File: src/rtl/rock_scheduler.sv
// rock_scheduler: steps the F/A motion setpoints by at most one unit per
// settle window. Arbitration between F and A is round-robin, and steps are
// clamped to the configured bounds.
module rock_scheduler #(
  parameter int F_INIT = 5,
  parameter int A_INIT = 5,
  parameter int F_MIN  = 1,
  parameter int F_MAX  = 15,
  parameter int A_MIN  = 0,
  parameter int A_MAX  = 15,
  parameter int SETTLE = 8
) (
  input  logic       FclkDff,
  input  logic       reset,
  input  logic       enable,
  input  logic       Fhoog,
  input  logic       Flaag,
  input  logic       Ahoog,
  input  logic       Alaag,
  output logic [3:0] F,
  output logic [3:0] A,
  output logic       step_f,
  output logic       step_a,
  output logic       sat,
  output logic       conflict,
  output logic       busy,
  output logic       F0,
  output logic       AF0
);

  localparam logic [3:0] LP_F_INIT = 4'(F_INIT);
  localparam logic [3:0] LP_A_INIT = 4'(A_INIT);
  localparam logic [3:0] LP_F_MIN  = 4'(F_MIN);
  localparam logic [3:0] LP_F_MAX  = 4'(F_MAX);
  localparam logic [3:0] LP_A_MIN  = 4'(A_MIN);
  localparam logic [3:0] LP_A_MAX  = 4'(A_MAX);
  localparam logic [7:0] LP_CNT_LD = 8'(SETTLE - 1);

  typedef enum logic {S_IDLE = 1'b0, S_SETTLE = 1'b1} state_t;

  state_t     r_state, w_state_nxt;
  logic [7:0] r_cnt;
  logic       r_rr_a;     // 1: A wins when both channels request
  logic [3:0] r_f, r_a;
  logic       r_step_f, r_step_a, r_sat, r_conflict;

  logic w_idle, w_req_f, w_req_a, w_grant, w_sel_a;
  logic w_f_up, w_f_dn, w_a_up, w_a_dn, w_sat, w_conf_now;

  // Both directions high cancels the request for that channel.
  assign w_idle     = (r_state == S_IDLE);
  assign w_req_f    = enable & (Fhoog ^ Flaag);
  assign w_req_a    = enable & (Ahoog ^ Alaag);
  assign w_grant    = w_idle & (w_req_f | w_req_a);
  assign w_sel_a    = w_req_a & (~w_req_f | r_rr_a);
  assign w_conf_now = (Fhoog & Flaag) | (Ahoog & Alaag);

  // Bound check happens before the step, so the 4-bit values never wrap.
  assign w_f_up = w_grant & ~w_sel_a & Fhoog & (r_f < LP_F_MAX);
  assign w_f_dn = w_grant & ~w_sel_a & Flaag & (r_f > LP_F_MIN);
  assign w_a_up = w_grant &  w_sel_a & Ahoog & (r_a < LP_A_MAX);
  assign w_a_dn = w_grant &  w_sel_a & Alaag & (r_a > LP_A_MIN);
  assign w_sat  = w_grant & ~(w_f_up | w_f_dn | w_a_up | w_a_dn);

  // State register
  always_ff @(posedge FclkDff or posedge reset) begin
    if (reset) r_state <= S_IDLE;
    else       r_state <= w_state_nxt;
  end

  // Next state: a grant opens a window; the window closes when the count runs out
  always_comb begin
    w_state_nxt = r_state;
    case (r_state)
      S_IDLE:   if (w_grant)        w_state_nxt = S_SETTLE;
      S_SETTLE: if (r_cnt == 8'd0)  w_state_nxt = S_IDLE;
      default:                      w_state_nxt = S_IDLE;
    endcase
  end

  // Setpoints, round-robin pointer, settle counter and registered pulses
  always_ff @(posedge FclkDff or posedge reset) begin
    if (reset) begin
      r_f        <= LP_F_INIT;
      r_a        <= LP_A_INIT;
      r_rr_a     <= 1'b0;
      r_cnt      <= 8'd0;
      r_step_f   <= 1'b0;
      r_step_a   <= 1'b0;
      r_sat      <= 1'b0;
      r_conflict <= 1'b0;
    end else begin
      r_step_f <= w_f_up | w_f_dn;
      r_step_a <= w_a_up | w_a_dn;
      r_sat    <= w_sat;
      if (w_idle) r_conflict <= w_conf_now;
      if (w_f_up) r_f <= r_f + 4'd1;
      if (w_f_dn) r_f <= r_f - 4'd1;
      if (w_a_up) r_a <= r_a + 4'd1;
      if (w_a_dn) r_a <= r_a - 4'd1;
      if (w_grant) begin
        r_rr_a <= ~w_sel_a;
        r_cnt  <= LP_CNT_LD;
      end else if (!w_idle && r_cnt != 8'd0) begin
        r_cnt  <= r_cnt - 8'd1;
      end
    end
  end

  // Outputs: status decodes straight from state and setpoints
  always_comb begin
    F        = r_f;
    A        = r_a;
    step_f   = r_step_f;
    step_a   = r_step_a;
    sat      = r_sat;
    conflict = r_conflict;
    busy     = (r_state == S_SETTLE);
    F0       = (r_f == LP_F_MIN);
    AF0      = (r_f == LP_F_MIN) & (r_a == LP_A_MIN);
  end

endmodule

File: config.mk
export PLATFORM = asap7
export DESIGN_NAME = rock_scheduler
export DESIGN_NICKNAME = d
export VERILOG_FILES = /design/src/rtl/rock_scheduler.sv
export SDC_FILE = /design/constraint.sdc
export NUM_CORES = 1
export LEC_CHECK = 0
export BUFFER_PORTS_ARGS = -buffer_cell BUFx4_ASAP7_75t_R
export CAP_MARGIN = 25
export CORE_MARGIN = 2
export CORE_UTILIZATION = 50
export CORNER = TC
export CTS_CLUSTER_SIZE = 16
export DETAILED_ROUTE_END_ITERATION = 10
export PLACE_DENSITY = 0.76
export SLEW_MARGIN = 5
export SYNTH_ARGS = -nofsm -noshare
export SYNTH_HDL_FRONTEND = slang
export SYNTH_SLANG_ARGS = --single-unit
File: constraint.sdc
# times in ps, capacitances in fF
create_clock -name FclkDff -period 280 [get_ports FclkDff]
set_clock_uncertainty 10 [all_clocks]
set_input_delay 28 -clock FclkDff [delete_from_list [all_inputs] [get_ports FclkDff]]
set_output_delay 28 -clock FclkDff [all_outputs]
set_load 5 [all_outputs]
File: asap7_excerpts/config.mk
# From asap7/config.mk (excerpt)
# The design's config.mk overrides what is set with ?=.
export DONT_USE_CELLS          = *x1p*_ASAP7* *xp*_ASAP7*
export DONT_USE_CELLS          += SDF* ICG*
export PLACE_DENSITY ?= 0.60
export MIN_ROUTING_LAYER       ?= M2
export MIN_CLK_ROUTING_LAYER   ?= M4
export MAX_ROUTING_LAYER       ?= M7
File: asap7_excerpts/tech.lef
# From asap7/lef/asap7_tech_1x_201209.lef (excerpt)
LAYER M1
  TYPE ROUTING ;
  DIRECTION VERTICAL ;
  PITCH 0.036 ;
  WIDTH 0.018 ;
END M1
LAYER M2
  TYPE ROUTING ;
  DIRECTION HORIZONTAL ;
  WIDTH 0.018 ;
  PITCH 0.045 0.036 ;
END M2
LAYER M3
  TYPE ROUTING ;
  DIRECTION VERTICAL ;
  PITCH 0.036 ;
  WIDTH 0.018 ;
END M3
LAYER M4
  TYPE ROUTING ;
  DIRECTION HORIZONTAL ;
  PITCH 0.048 ;
  WIDTH 0.024 ;
END M4
LAYER M5
  TYPE ROUTING ;
  DIRECTION VERTICAL ;
  PITCH 0.048 ;
  WIDTH 0.024 ;
END M5
LAYER M6
  TYPE ROUTING ;
  DIRECTION HORIZONTAL ;
  PITCH 0.064 ;
  WIDTH 0.032 ;
END M6
LAYER M7
  TYPE ROUTING ;
  DIRECTION VERTICAL ;
  PITCH 0.064 ;
  WIDTH 0.032 ;
  TYPE ROUTING ;
  DIRECTION VERTICAL ;
END M7
# From asap7/lef/asap7sc7p5t_28_R_1x_220121a.lef (excerpt)
SITE asap7sc7p5t
  CLASS CORE ;
  SIZE 0.054 BY 0.270 ;
END asap7sc7p5t
File: asap7_excerpts/setRC.tcl
# From asap7/setRC.tcl (excerpt)
# Resistance in kohm and capacitance in fF, per um of wire. Final timing uses extracted values instead.
set_layer_rc -layer M2 -resistance 4.62311E-02 -capacitance 1.84542E-01
set_layer_rc -layer M3 -resistance 3.63251E-02 -capacitance 1.53955E-01
set_layer_rc -layer M4 -resistance 2.03083E-02 -capacitance 1.89434E-01
set_layer_rc -layer M5 -resistance 1.93005E-02 -capacitance 1.71593E-01
set_layer_rc -layer M6 -resistance 1.18619E-02 -capacitance 1.76146E-01
set_layer_rc -layer M7 -resistance 1.25311E-02 -capacitance 1.47030E-01
set_wire_rc -signal -resistance 3.23151E-02 -capacitance 1.73323E-01
set_wire_rc -clock -resistance 5.13971E-02 -capacitance 1.44549E-01
File: asap7_excerpts/cells.lib
/* An excerpt, not the whole library; the values are those that the flow read. Cells: for some kinds
   of gate, the type with the most total area after synthesis of run 1. It also covers part of the
   worst setup path after synthesis of run 1. Some of that path's arcs have their delay table, with
   only the index points near the path's slews and loads. Where several tables fit an arc's edges,
   the slowest sets its delay; tables that set no delay on this path are left out. All files have
   the units and conditions of the first. Other cells, attributes and tables are omitted. */
/* asap7/lib/NLDM/asap7sc7p5t_INVBUF_RVT_TT_nldm_220122.lib.gz */
library (asap7sc7p5t_INVBUF_RVT_TT_nldm_211120) {
  delay_model : table_lookup;
  capacitive_load_unit (1,ff);
  leakage_power_unit : "1pW";
  time_unit : "1ps";
  voltage_unit : "1V";
  nom_temperature : 25;
  nom_voltage : 0.7;
  operating_conditions (PVT_0P7V_25C) {
    process : 1;
    temperature : 25;
    voltage : 0.7;
  }
  cell (INVx1_ASAP7_75t_R) {
    area : 0.04374;
    leakage_power () {
      value : 51.1588;
    }
    pin (Y) {
      direction : output;
      function : "!A";
    }
    pin (A) {
      direction : input;
      capacitance : 0.619928;
      rise_capacitance : 0.619928;
      fall_capacitance : 0.619647;
    }
  }
}
/* asap7/lib/NLDM/asap7sc7p5t_OA_RVT_TT_nldm_211120.lib.gz */
library (asap7sc7p5t_OA_RVT_TT_nldm_211120) {
  lu_table_template (delay_template_7x7_x1) {
    variable_1 : input_net_transition;
    variable_2 : total_output_net_capacitance;
  }
  cell (OA21x2_ASAP7_75t_R) {
    area : 0.10206;
    leakage_power () {
      value : 177.822;
    }
    pin (Y) {
      direction : output;
      function : "(A1 * B) + (A2 * B)";
      timing () {
        related_pin : "A1";
        timing_sense : positive_unate;
        timing_type : combinational;
        cell_fall (delay_template_7x7_x1) {
          index_1 ("5, 10, 20");
          index_2 ("1.44, 2.88");
          values ( \
            "23.8591, 27.3456", \
            "25.1168, 28.5936", \
            "27.6404, 31.1131" \
          );
        }
      }
    }
    pin (A1) {
      direction : input;
      capacitance : 0.554684;
      rise_capacitance : 0.547145;
      fall_capacitance : 0.554684;
    }
    pin (A2) {
      direction : input;
      capacitance : 0.584891;
      rise_capacitance : 0.583924;
      fall_capacitance : 0.584891;
    }
    pin (B) {
      direction : input;
      capacitance : 0.572654;
      rise_capacitance : 0.572654;
      fall_capacitance : 0.565111;
    }
  }
}
/* asap7/lib/NLDM/asap7sc7p5t_SEQ_RVT_TT_nldm_220123.lib */
library (asap7sc7p5t_SEQ_RVT_TT_nldm_220123) {
  lu_table_template (delay_template_7x7) {
    variable_1 : input_net_transition;
    variable_2 : total_output_net_capacitance;
  }
  cell (DFFASRHQNx1_ASAP7_75t_R) {
    area : 0.37908;
    leakage_power () {
      value : 288.555;
    }
    pin (QN) {
      direction : output;
      function : "IQN";
      timing () {
        related_pin : "CLK";
        timing_sense : non_unate;
        timing_type : rising_edge;
        cell_fall (delay_template_7x7) {
          index_1 ("5, 10");
          index_2 ("1.44, 2.88");
          values ( \
            "58.133, 67.2161", \
            "59.8579, 68.9454" \
          );
        }
      }
    }
    pin (CLK) {
      direction : input;
      capacitance : 0.462899;
      rise_capacitance : 0.462899;
      fall_capacitance : 0.461096;
    }
    pin (D) {
      direction : input;
      capacitance : 0.561679;
      rise_capacitance : 0.561679;
      fall_capacitance : 0.558755;
    }
    pin (RESETN) {
      direction : input;
      capacitance : 0.73979;
      rise_capacitance : 0.73979;
      fall_capacitance : 0.737324;
    }
    pin (SETN) {
      direction : input;
      capacitance : 1.07945;
      rise_capacitance : 1.07724;
      fall_capacitance : 1.07945;
    }
    ff (IQN,IQNN) {
      clear : "!SETN";
      clocked_on : "CLK";
      next_state : "!D";
      preset : "!RESETN";
    }
  }
}
/* asap7/lib/NLDM/asap7sc7p5t_SIMPLE_RVT_TT_nldm_211120.lib.gz */
library (asap7sc7p5t_SIMPLE_RVT_TT_nldm_211120) {
  lu_table_template (delay_template_7x7_x1) {
    variable_1 : input_net_transition;
    variable_2 : total_output_net_capacitance;
  }
  cell (AND3x1_ASAP7_75t_R) {
    area : 0.08748;
    leakage_power () {
      value : 100.76;
    }
    pin (Y) {
      direction : output;
      function : "(A * B * C)";
      timing () {
        related_pin : "C";
        timing_sense : positive_unate;
        timing_type : combinational;
        cell_fall (delay_template_7x7_x1) {
          index_1 ("10, 20, 40");
          index_2 ("0.72, 1.44, 2.88");
          values ( \
            "17.0598, 19.7513, 24.6789", \
            "20.4921, 23.1757, 28.1149", \
            "25.9776, 28.7748, 33.8401" \
          );
        }
      }
    }
    pin (A) {
      direction : input;
      capacitance : 0.589755;
      rise_capacitance : 0.589102;
      fall_capacitance : 0.589755;
    }
    pin (B) {
      direction : input;
      capacitance : 0.553015;
      rise_capacitance : 0.553015;
      fall_capacitance : 0.541101;
    }
    pin (C) {
      direction : input;
      capacitance : 0.55229;
      rise_capacitance : 0.55229;
      fall_capacitance : 0.539277;
    }
  }
  cell (FAx1_ASAP7_75t_R) {
    area : 0.20412;
    pin (CON) {
      direction : output;
      function : "(!A * !B) + (!A * !CI) + (!B * !CI)";
      timing () {
        related_pin : "CI";
        timing_sense : negative_unate;
        timing_type : combinational;
        when : "(A * !B)";
        cell_fall (delay_template_7x7_x1) {
          index_1 ("5, 10, 20");
          index_2 ("1.44, 2.88");
          values ( \
            "18.3907, 26.7797", \
            "20.0678, 28.4641", \
            "23.1991, 31.6901" \
          );
        }
      }
    }
    pin (SN) {
      direction : output;
      function : "(A * B * !CI) + (A * !B * CI) + (!A * B * CI) + (!A * !B * !CI)";
    }
    pin (A) {
      direction : input;
      capacitance : 1.82696;
      rise_capacitance : 1.82329;
      fall_capacitance : 1.82696;
    }
    pin (B) {
      direction : input;
      capacitance : 1.99671;
      rise_capacitance : 1.99586;
      fall_capacitance : 1.99671;
    }
    pin (CI) {
      direction : input;
      capacitance : 1.49446;
      rise_capacitance : 1.4923;
      fall_capacitance : 1.49446;
    }
  }
  cell (XNOR2x2_ASAP7_75t_R) {
    area : 0.16038;
    leakage_power () {
      value : 236.537;
    }
    pin (Y) {
      direction : output;
      function : "(A * B) + (!A * !B)";
      timing () {
        related_pin : "B";
        timing_sense : negative_unate;
        timing_type : combinational;
        when : "!A";
        cell_rise (delay_template_7x7_x1) {
          index_1 ("5, 10");
          index_2 ("1.44, 2.88");
          values ( \
            "28.2009, 31.5034", \
            "29.7374, 33.0178" \
          );
        }
      }
    }
    pin (A) {
      direction : input;
      capacitance : 0.972655;
      rise_capacitance : 0.968393;
      fall_capacitance : 0.972655;
    }
    pin (B) {
      direction : input;
      capacitance : 0.940348;
      rise_capacitance : 0.940348;
      fall_capacitance : 0.83577;
    }
  }
}
* After elaboration in Yosys (flattened, before gate mapping) *
Cells that the tools add are included.

word-level totals
  bits in registers = 22
  output and inout bits = 15
  bits of input ports = 7

cells by class
  reductions and logical operators = 7
  add/sub/neg operators = 5
  bitwise gates (word level) = 31
  eq/ne operators = 1
  magnitude comparators = 4
  muxes and demuxes = 9

operators with widths
  cell                                                 count
  bitwise AND 1 bit                                    18
  2-to-1 mux 4 bit                                     4
  2-to-1 mux 8 bit                                     2
  adder 4 x 1 -> 4 bit (second input constant)         2
  > comparator 4 x 1 -> 1 bit (second input constant)  2
  logical NOT 8 bit                                    1
  less-than comparator 4 bit (second input constant)   2
  nonzero test 8 bit                                   1
  subtractor 4 x 1 -> 4 bit (second input constant)    2
  subtractor 8 x 1 -> 8 bit (second input constant)    1
  OR 1 bit                                             7
  nonzero test 2 bit                                   3
  == test 4 x 1 -> 1 bit (second input constant)       1
  logical NOT 4 bit                                    1
  NOT 1 bit                                            4
  2-to-1 mux 1 bit                                     2
  case mux 1 bit (2 select lines)                      1
  bitwise XOR 1 bit                                    2
  logical AND 1 bit                                    1

* Longest topological paths before layout *
Gate-level depths: netlist of run 1.

  depth in word-level cells = 14
  gate-level depth with buffers = 7
  gate-level depth less buffers = 7

* Worst setup path before layout of run 1 *
OpenSTA, ideal clock, no wires.

  path kind = register -> register
  start point = register r_a[2] (netlist: A[2])
  end point = register r_a[2] (netlist: A[2])
  clock period less this slack = 275.2 ps
  arrival = 246.3 ps
  slack = 4.8 ps
  setup time = 18.9 ps
  stages on the path, launching flop included = 8
  buffers on the path = 0
  path through = DFFASRHQNx1 AND3x1 AOI21x1 AND3x1 FAx1 AND2x2 OA21x2 XNOR2x2

between the ends
  longest elaborated chain between the ends = 3
  elaborated cells between the ends (all ways) = 9

ends and longest elaborated chain
  what                                                    line  text
  start, declared                                         44    logic [3:0] r_f, r_a;
  start signal, assigned                                  99    if (w_a_up) r_a <= r_a + 4'd1;
  start signal, assigned                                  100   if (w_a_dn) r_a <= r_a - 4'd1;
  adder 4 x 1 -> 4 bit (tied with other cells)            99
  2-to-1 mux 4 bit (tied with other cells)                99
  2-to-1 mux 4 bit or nonzero test 2 bit (tied branches)  --

Parallel ways exist; a longest one is shown, timed or not. The select of a mux whose other input is x is not followed.
A chain may end at the register's enable or synchronous reset.

* Worst setup path after layout of run 1 *
Ends and elaborated chain as after synthesis.

* Use of the excerpt's cells after synthesis of run 1 *
instances and area
  cell type                      count  area (µm²)
  DFFASRHQNx1                    22     8.340
  AND3x1                         13     1.137
  XNOR2x2                        7      1.123
  OA21x2                         10     1.021
  INVx1                          22     0.962
  FAx1                           1      0.204
  types not in the excerpt (23)  56     5.672
  all cells                      131    18.458

* Slew, load and delay along the worst setup path after synthesis of run 1 *
OpenSTA, ideal clock, no wires.

launch
  path kind = register -> register
  clock arrival at the launching flip-flop = 0.0 ps

arc by arc
  cell type    timing arc  edge in and out  input slew (ps)  output load (fF)  arc delay (ps)
  DFFASRHQNx1  CLK->QN     rise->fall       0.0              2.68              64.3
  AND3x1       C->Y        fall->fall       36.8             2.04              30.0
  AOI21x1      A2->Y       fall->rise       17.3             1.56              16.9
  AND3x1       C->Y        rise->rise       21.7             1.49              30.3
  FAx1         CI->CON     rise->fall       19.5             1.47              23.2
  AND2x2       A->Y        fall->fall       43.2             0.55              30.9
  OA21x2       A1->Y       fall->fall       8.3              0.84              23.2
  XNOR2x2      B->Y        fall->rise       9.3              0.56              27.5

at the end point
  arrival = 246.3 ps
  data required time = 251.1 ps
  slack = 4.8 ps

==> flow_metrics.py, run 1 <==
metrics = {
    "power": {
        "power_switching_uw": 38.3,
        "power_density_nw_per_um2": 4950,
        "switching_share": 0.319,
        "ir_drop_v": 0.00182,
        "pwr-share-comb": 0.120,
        "seqPwrFrac": 0.525,
        "power.internal_uw": 81.8,
        "clkPwrFrac": 0.355,
        "p_leak_uw": 0.0228,
    },
    "placement": {
        "pre_cts_ws_ps": 4.60,
        "io_buffers": 21,
        "gp_congestion": 0.505,
        "hpwl_um": 285,
        "placed_cell_area_sq_um": 23.5,
    },
    "clock_tree": {
        "h-tree-depth": 1,
        "clk_pin_slew_ps": 40,
        "cts_buffers": 3,
        "clk_latency_ps": 49,
        "cts_buffer_depth": 2,
        "clockRootBuffer": "BUFx2",
        "cts_tree": "done",
        "clock-sinks": 22,
    },
    "sta": {
        "fin_crit_sh": 0.980,
        "slew_headroom": 0.599,
        "rsz0062_at_grt": "no",
        "layout_setup_ws_ps": 5.72,
        "slew_viol_final": 0,
        "hold_violations": 0,
        "setup_viol": 0,
        "fmax_ghz": 3.65,
        "tns_ps": 0,
        "period_needed_ps": 274,
        "worst_slew_pin_slew_ps": 128,
    },
    "cells_and_area": {
        "multi_input_area_sq_um": 8.70,
        "final_core_util": 0.714,
        "final_cell_area_sq_um": 24.3,
        "nets": 200,
        "layout-drive-gt1-share": 0.403,
        "fillCellCount": 198,
        "syn_to_final_growth_pct": 31.4,
        "diodes": 0,
        "seqCellArea_sq_um": 8.34,
    },
    "synth": {
        "syn_inst": 131,
        "synth_compound_area_frac": 0.150,
        "synth_xor_area_frac": 0.0877,
        "ys_top_cells_by_area": "DFFASRHQNx1, AND3x1, XNOR2x2, OA21x2, INVx1",
        "yosysSeqAreaShare": 0.452,
        "ys.flop_type": "DFFASRHQNx1",
        "synthSimpleGateAreaFrac": 0.220,
        "synth_seq_cells": 22,
        "synthArstFlopShare": 1.00,
        "synth_cell_types": 29,
        "yosys_warnings": 1,
        "synth_comb_area_leader": "simple AND/OR/NAND/NOR gates",
        "netlist.area_leader.share": 0.452,
        "synth_fa_ha_area_frac": 0.0111,
        "ys_top_cells_by_count": "DFFASRHQNx1, INVx1, AND3x1, OA21x2, NAND2x1",
        "synth_largest_area_cell": "DFFASRHQNx1",
        "synth_area_per_cell_sq_um": 0.141,
        "syn_area_sq_um": 18.5,
    },
    "global_route": {
        "globalRoute.totalOverflow": 0,
        "grt_pass1_wl_um": 604,
        "first_global_vias": 1349,
        "grt_max_degree": 15,
        "grtUsageTotal": 0.0450,
    },
    "die": {
        "rows": 21,
        "die_area_sq_um": 102,
        "pin_count": 22,
        "start_util": 0.543,
        "fp.dieW_um": 10.1,
        "core-area_sq_um": 34.0,
        "die_h_um": 10.1,
    },
    "route": {
        "wl_m2_um": 123,
        "vias": 1340,
        "routed_wl_um": 352,
        "drtAntennaViolNets": 0,
        "wl_m3_um": 187,
        "routedWlPerCell_um": 1.51,
        "routed-wl-m4_um": 30,
        "drc_errors": 0,
        "drt_iter0_markers": 33,
        "avgViaCountPerCell": 5.75,
        "drt-pass1-iter-count": 2,
    },
    "flow_run": {
        "cap_viol_max_count": 0,
    },
    "setup_path": {
        "critical_path_class": "flop to flop",
        "crit_required_ps": 309,
        "cp-start-kind": "flop",
        "endpoint_kind": "flop",
        "cp_max_fo": 3,
        "arrival_ps": 303,
    },
    "worst_hold_path": {
        "worst_hold_path_type": "input pin to asynchronous set/reset pin",
    },
    "outcome": {
        "status": "complete, no violations",
    },
}
## placed cells by master (no fill, tap or decap), drive strengths merged, types with 2 or more instances in the layout
| cell | netlist | routed |
|---|---|---|
| OA211 | 3 | 3 |
| BUF | 4 | 42 |
| XOR2 | 2 | 2 |
| AO21 | 5 | 5 |
| NAND2 | 9 | 9 |
| DFFASRHQN | 22 | 22 |
| OA21 | 10 | 10 |
| OAI21 | 4 | 4 |
| TIEHI | 1 | 22 |
| NOR2 | 5 | 5 |
| AND3 | 14 | 14 |
| OR3 | 4 | 4 |
| INV | 23 | 24 |
| AND2 | 7 | 7 |
| AOI21 | 2 | 2 |
| XNOR2 | 8 | 8 |
## what timing repair did
action / CTS / global route
setup buffers: 1 / 3
hold endpoints to repair: 9 / 0
resized for setup: 0 / 3
hold buffers: 1 / 0
endpoints found under the setup margin: 1 / 2
pin swaps: 0 / 4
## per-layer routing
layer,global-route usage,share of wire
M2,0.0916,0.35
M3,0.0976,0.53
M4,0.0129,0.085
M5,0.0157,0.031
M6,0,0
M7,0,0
## path summary, 6_finish.rpt
| kind | startpoint | endpoint | slack [ps] | depth (start not counted) |
|---|---|---|---|---|
| max in group asynchronous | reset | r_cnt[0] | 165 | 4 |
| setup reg to reg | A[2] | A[2] | 6 | 7 |
| hold / removal | reset | step_f | 14 | 3 |
| min in group FclkDff | Fhoog | conflict | 15 | 3 |
| setup / recovery | A[2] | A[2] | 6 | 7 |
| hold reg to reg | r_cnt[7] | r_cnt[6] | 47 | 1 |
## cells by family (layout without fill, tap and decap cells)
family	count (synthesis)	in the layout
simple gates	44	44
buf+inv	27	66
compound gates	26	26
flops	22	22
xor+xnor	10	10
fa+ha+maj	1	1
other cells	1	22
## power groups by stage
stage | clock [uW] | sequential, uW | combinational (uW)
after floorplan | 0 | 65.5 | 8.41
after global placement | 0 | 65.5 | 13.8
after detailed placement | 0 | 65.5 | 14.0
after CTS | 43.9 | 63.0 | 14.3
after global routing | 45.2 | 63.0 | 15.2
final | 42.7 | 63.1 | 14.4
## state kept, by name, indices dropped and copies added (netlist names)
signal / flops
A: 4
F: 4
busy: 1
conflict: 1
r_cnt: 8
r_rr_a: 1
sat: 1
step_a: 1
step_f: 1
## through the flow
step	power, uW	instances	hold WS [ps]
global route	123	233	12.6
finish	120	233	14.3
CTS	121	230	13.7
detailed placement	79.5	224	50.5
global placement	79.4	224	49.9
floorplan	73.9	152	35.8
## critical path: stages (launching register included)
cell	delay, ps
DFFASRHQNx1	70
AND3x2	27
AOI21x1	18
AND3x2	35
FAx1	24
AND2x2	28
OA21x2	23
XNOR2x2	28
## layout make-up
type / instances / share of cell area
Multi-Input combinational cell: 81 / 0.359
Sequential cell: 22 / 0.344
Timing Repair Buffer: 39 / 0.153
Tap cell: 42 / 0.0505
Inverter: 23 / 0.0427
Tie cell: 22 / 0.0397
Clock buffer: 3 / 0.00901
Clock inverter: 1 / 0.00300
(Power assumes the default switching activity.)
==> run 2, diff against run 1 <==
ABC_AREA = 1   (was not set)
PLACE_DENSITY = 0.75   (was 0.76)
SLEW_MARGIN = 30   (was 5)
==> run 2 against run 1 <==
Effect of this change:
- the run now ends with setup timing unresolved
- critical path depth increased by 3
- combinational power increased to 3.1 times the previous value
- worst hold slack got worse by 13 ps
- synthesized cell count increased by 15%
- sequential share of layout area decreased by 3.9 points
- cell count increased by 15%
- sequential power increased by 11%
- highest routed layer unchanged
==> flow_metrics.py, run 2 <==
metrics = {
    "sta": {
        "hold_violations": 0,
        "worst_slew_pin_slew_ps": 140,
        "slew_headroom": 0.563,
        "rsz0062_at_grt": "yes",
        "layout_setup_ws_ps": -5.58,
        "fmax_ghz": 3.50,
        "slew_viol_final": 0,
        "period_needed_ps": 286,
        "fin_crit_sh": 1.02,
        "setup_viol": 1,
    },
    "worst_hold_path": {
        "worst_hold_path_type": "input pin to asynchronous set/reset pin",
    },
    "setup_path": {
        "r2r-end": "A[2]",
        "arrival_ps": 313,
        "crit_slowest_cell": "DFFASRHQNx1",
        "r2r_cells": 10,
        "cpPeakStageDelay_ps": 66,
        "path_cells": "AND3x1 -> INVx1 -> OA21x2 -> NAND2x1 -> INVx1 -> FAx1 -> BUFx3 -> OAI21x1 -> NAND2x1 -> XOR2x2",
        "cp_max_fo": 2,
        "critical_path_class": "flop to flop",
        "endpoint_kind": "flop",
        "crit_required_ps": 307,
        "path_delay_family": "flip-flops",
        "rrSetupSlack_ps": -6,
        "cp-start-kind": "flop",
        "rr_startpoint": "A[1]",
        "critical_path_buf_inv_count": 3,
    },
    "synth": {
        "ys_top_cells_by_count": "INVx1, DFFASRHQNx1, NAND2x1, OAI21x1, NOR2x1",
        "ys_top_cells_by_area": "DFFASRHQNx1, OAI21x1, NAND2x1, INVx1, NAND3x1",
        "yosys_warnings": 1,
        "synth_compound_area_frac": 0.183,
        "synth_seq_cells": 22,
        "synth_area_per_cell_sq_um": 0.135,
        "ys.flop_type": "DFFASRHQNx1",
        "syn_inst": 150,
        "synthSimpleGateAreaFrac": 0.250,
        "synth_fa_ha_area_frac": 0.0101,
        "synth_cell_types": 28,
        "syn_area_sq_um": 20.2,
        "netlist.area_leader.share": 0.413,
        "synthArstFlopShare": 1.00,
        "synth_largest_area_cell": "DFFASRHQNx1",
        "synth_comb_area_leader": "simple AND/OR/NAND/NOR gates",
        "yosysSeqAreaShare": 0.413,
        "synth_xor_area_frac": 0.0483,
        "yosysMostFrequentCell": "INVx1",
    },
    "route": {
        "drtAntennaViolNets": 0,
        "routed-wl-m4_um": 25,
        "routedWlPerCell_um": 1.31,
        "wl_m2_um": 133,
        "top_layer": "M5",
        "wl_m3_um": 182,
        "drt_iter0_markers": 22,
        "drc_errors": 0,
        "vias": 1435,
        "routed_wl_um": 350,
        "drt-pass1-iter-count": 2,
        "avgViaCountPerCell": 5.35,
    },
    "cells_and_area": {
        "largest_reg_flops": 8,
        "final_common_cell": "INVx1",
        "multi_input_area_sq_um": 9.93,
        "diodes": 0,
        "layout-drive-gt1-share": 0.357,
        "nets": 233,
        "seqCellArea_sq_um": 8.34,
        "largest-register": "r_cnt",
        "fillCellCount": 228,
        "syn_to_final_growth_pct": 35.5,
        "layout_common_cells": "INVx1, BUFx3, DFFASRHQNx1, TIEHIx1, BUFx4",
    },
    "clock_tree": {
        "cts_tree": "done",
        "clk_latency_ps": 49,
        "clk_pin_slew_ps": 41,
        "clockRootBuffer": "BUFx2",
        "cts_buffer_depth": 2,
        "cts_buffers": 3,
        "cts_resized": 0,
        "clock-sinks": 22,
        "postCtsHoldBufs": 0,
        "h-tree-depth": 1,
    },
    "die": {
        "die_area_sq_um": 107,
        "pin_count": 22,
        "core-area_sq_um": 37.2,
        "start_util": 0.543,
        "fp.dieW_um": 10.4,
        "rows": 22,
        "die_h_um": 10.4,
    },
    "power": {
        "p_leak_uw": 0.0262,
        "power_density_nw_per_um2": 5740,
        "power.total_uw": 157,
        "ir_drop_v": 0.00206,
    },
    "global_route": {
        "grt_max_degree": 16,
        "first_global_vias": 1394,
        "grtUsageTotal": 0.0415,
        "grt_pass1_wl_um": 604,
        "globalRoute.totalOverflow": 0,
    },
    "placement": {
        "hpwl_um": 296,
        "pre_cts_ws_ps": -10.6,
        "io_buffers": 21,
        "gp_congestion": 0.550,
    },
    "flow_run": {
        "cap_viol_max_count": 0,
    },
    "outcome": {
        "status": "finished, violations left",
        "violations": "setup timing",
    },
}
run 2: cell families after synthesis:
| group | count (synthesis) |
|---|---|
| xor+xnor | 6 |
| buf+inv | 38 |
| compound gates | 33 |
| flops | 22 |
| other cells | 1 |
| fa+ha+maj | 1 |
| simple gates | 49 |
run 2: per-stage QoR:
stage	cell area [sq um]	setup TNS (ps)	util	hold WS (ps)	instances
floorplan	21.1	-18.0	-	42.6	171
CTS	27.0	-7.60	0.725	2.93	264
detailed placement	26.4	-10.6	0.710	45.4	257
finish	27.4	-5.58	0.736	1.04	268
global route	27.4	-20.4	0.736	3.55	268
global placement	26.4	-2.58	0.710	44.9	257
run 2: how the worst max path moves through the flow:
stage / from / endpoint / depth (start not counted)
2_1_floorplan: A[1] / A[0] / 7
3_3_place_gp: A[0] / A[2] / 10
3_5_place_dp: A[2] / A[2] / 10
4_1_cts: A[2] / A[2] / 10
5_1_grt: A[2] / A[2] / 10
6_report: A[1] / A[2] / 10
run 2: what timing repair did:
item	4_1_cts	5_1_grt
gates cloned	0	0
pin swaps	5	4
endpoints found under the setup margin	2	7
setup buffers	3	4
run 2: layout make-up:
class | instances | share of cell area
timing repair buffer | 52 | 0.182
inverter | 35 | 0.0586
tie | 22 | 0.0351
sequential | 22 | 0.305
clock buffer | 3 | 0.00799
clock inverter | 1 | 0.00266
multi-input combinational | 89 | 0.363
tap | 44 | 0.0469
run 2: per-layer routing:
metal	GRT usage	up-vias
M4	0.0144	18
M7	0	-
M3	0.0892	67
M6	0	0
M2	0.0861	767
M5	0.0102	0
M1	-	583
run 2: report_power, final:
group / switching, uW / internal (uW)
logic: 23.5 / 20.9
registers: 1.92 / 68.3
clock network: 30.0 / 12.7
==> run 3, diff against run 2 <==
CORE_ASPECT_RATIO = 2   (was not set)
==> run 3 against run 2 <==
Effect of this change:
- the flow still finishes with violations (setup timing)
- cell area rose by 4.5%
- global-route usage is 0.62 points higher
- worst hold slack gained 3.3 ps
- first-iteration DRC count fell by 23%
==> flow_metrics.py, run 3 (synthesized netlist as in run 2, its figures left out) <==
metrics = {
    "setup_path": {
        "r2r-end": "A[2]",
        "rr_startpoint": "A[2]",
        "cp-start-kind": "flop",
        "critical_path_class": "flop to flop",
        "endpoint_kind": "flop",
        "rrSetupSlack_ps": -8,
        "r2r_cells": 10,
        "cp_max_fo": 2,
        "crit_end": "A[2]",
        "startpoint": "A[2]",
        "crit_required_ps": 304,
        "arrival_ps": 312,
    },
    "cells_and_area": {
        "fin_cells": 293,
        "fillCellCount": 204,
        "final_core_util": 0.748,
        "layout_common_cells": "INVx1, BUFx3, DFFASRHQNx1, TIEHIx1, BUFx4",
        "nets": 239,
        "seqCellArea_sq_um": 8.34,
        "diodes": 0,
        "largest_reg_flops": 8,
        "layout-drive-gt1-share": 0.380,
        "largest-register": "r_cnt",
        "syn_to_final_growth_pct": 41.6,
        "multi_input_area_sq_um": 9.94,
    },
    "worst_hold_path": {
        "worst_hold_path_type": "input pin to asynchronous set/reset pin",
    },
    "clock_tree": {
        "clk_latency_ps": 47,
        "clockRootBuffer": "BUFx2",
        "clk_pin_slew_ps": 33,
        "h-tree-depth": 1,
        "clock-sinks": 22,
        "cts_buffers": 3,
        "cts_buffer_depth": 2,
        "cts_tree": "done",
    },
    "route": {
        "drt-pass1-iter-count": 3,
        "routed_wl_um": 409,
        "drt_iter0_markers": 17,
        "avgViaCountPerCell": 5.08,
        "drtAntennaViolNets": 0,
        "routedWlPerCell_um": 1.40,
        "vias": 1488,
        "drc_errors": 0,
    },
    "die": {
        "fp.dieW_um": 8.50,
        "core-area_sq_um": 38.3,
        "rows": 32,
        "die_h_um": 13.0,
        "die_area_sq_um": 110,
        "start_util": 0.528,
        "pin_count": 22,
    },
    "global_route": {
        "grt_max_degree": 15,
        "grtUsageTotal": 0.0477,
        "first_global_vias": 1512,
        "grt_pass1_wl_um": 680,
        "globalRoute.totalOverflow": 0,
    },
    "outcome": {
        "status": "finished, violations left",
        "violations": "setup timing",
    },
    "power": {
        "power.total_uw": 156,
        "ir_drop_v": 0.00197,
        "power_density_nw_per_um2": 5440,
        "p_leak_uw": 0.0280,
    },
    "sta": {
        "whs_ps": 4.31,
        "setup_viol": 1,
        "tns_ps": -7.67,
        "period_needed_ps": 288,
        "layout_setup_ws_ps": -7.67,
        "rsz0062_at_grt": "yes",
        "slew_viol_final": 0,
        "worst_slew_pin_slew_ps": 139,
        "fmax_ghz": 3.48,
        "hold_violations": 0,
        "fin_crit_sh": 1.03,
        "slew_headroom": 0.565,
    },
    "flow_run": {
        "cap_viol_max_count": 0,
    },
    "placement": {
        "io_buffers": 21,
        "placed_cells": 272,
        "gp_congestion": 0.540,
        "hpwl_um": 334,
    },
}
-- run 3: cell types whose count changed in the layout (fill, tap and decap cells not counted), sizes merged --
cell  before  now
BUF       55   61
INV       36   35
-- run 3: final cells by class --
type	count	area share
Multi-Input combinational cell	89	0.347
Tap cell	64	0.0652
Sequential cell	22	0.291
Tie cell	22	0.0336
Timing Repair Buffer	58	0.198
Inverter	35	0.0565
Clock buffer	3	0.00764
-- run 3: worst min path at each step --
| stage | endpoint | slack (ps) | cells past startpoint |
|---|---|---|---|
| final | r_cnt[2] | 4 | 2 |
| after global placement | r_cnt[6] | 45 | 1 |
| after global routing | r_cnt[1] | 6 | 2 |
| after floorplan | A[1] | 43 | 1 |
| after CTS | sat | 4 | 2 |
| after detailed placement | r_cnt[4] | 47 | 1 |
-- run 3: worst max-delay path, stage by stage, from the launching register on --
cell         delay [ps]
DFFASRHQNx1          67
AND3x1               32
INVx1                13
OA21x2               27
NAND2x1              11
INVx1                13
FAx1                 28
BUFx3                27
OAI21x1              12
NAND2x1              14
XOR2x2               23
-- run 3: layer usage --
| metal | wire length [um] | global-route usage |
|---|---|---|
| M2 | 126 | 0.0829 |
| M5 | 15 | 0.0155 |
| M4 | 27 | 0.0161 |
| M3 | 239 | 0.113 |
| M7 | 0 | 0 |
| M6 | 0 | 0 |
-- run 3: through the flow --
step                instance area [sq um]  worst slack (ps)
floorplan                            21.1             -10.6
global placement                     26.6             -7.62
detailed placement                   26.6             -10.1
CTS                                  27.8             -6.43
global route                         28.6             -18.1
finish                               28.6             -7.67
-- run 3: power by group --
part / switching, uW / internal, uW / total (uW)
Clock: 25.7 / 11.2 / 36.9
Sequential: 2.35 / 68.4 / 70.8
Combinational: 24.8 / 23.3 / 48.1
-- run 3: what timing repair did --
item	4_1_cts	5_1_grt
setup buffers	11	10
hold buffers	0	0
pin swaps	5	10
hold endpoints to repair	0	0
setup endpoints to repair	2	10
gates resized for setup	0	4
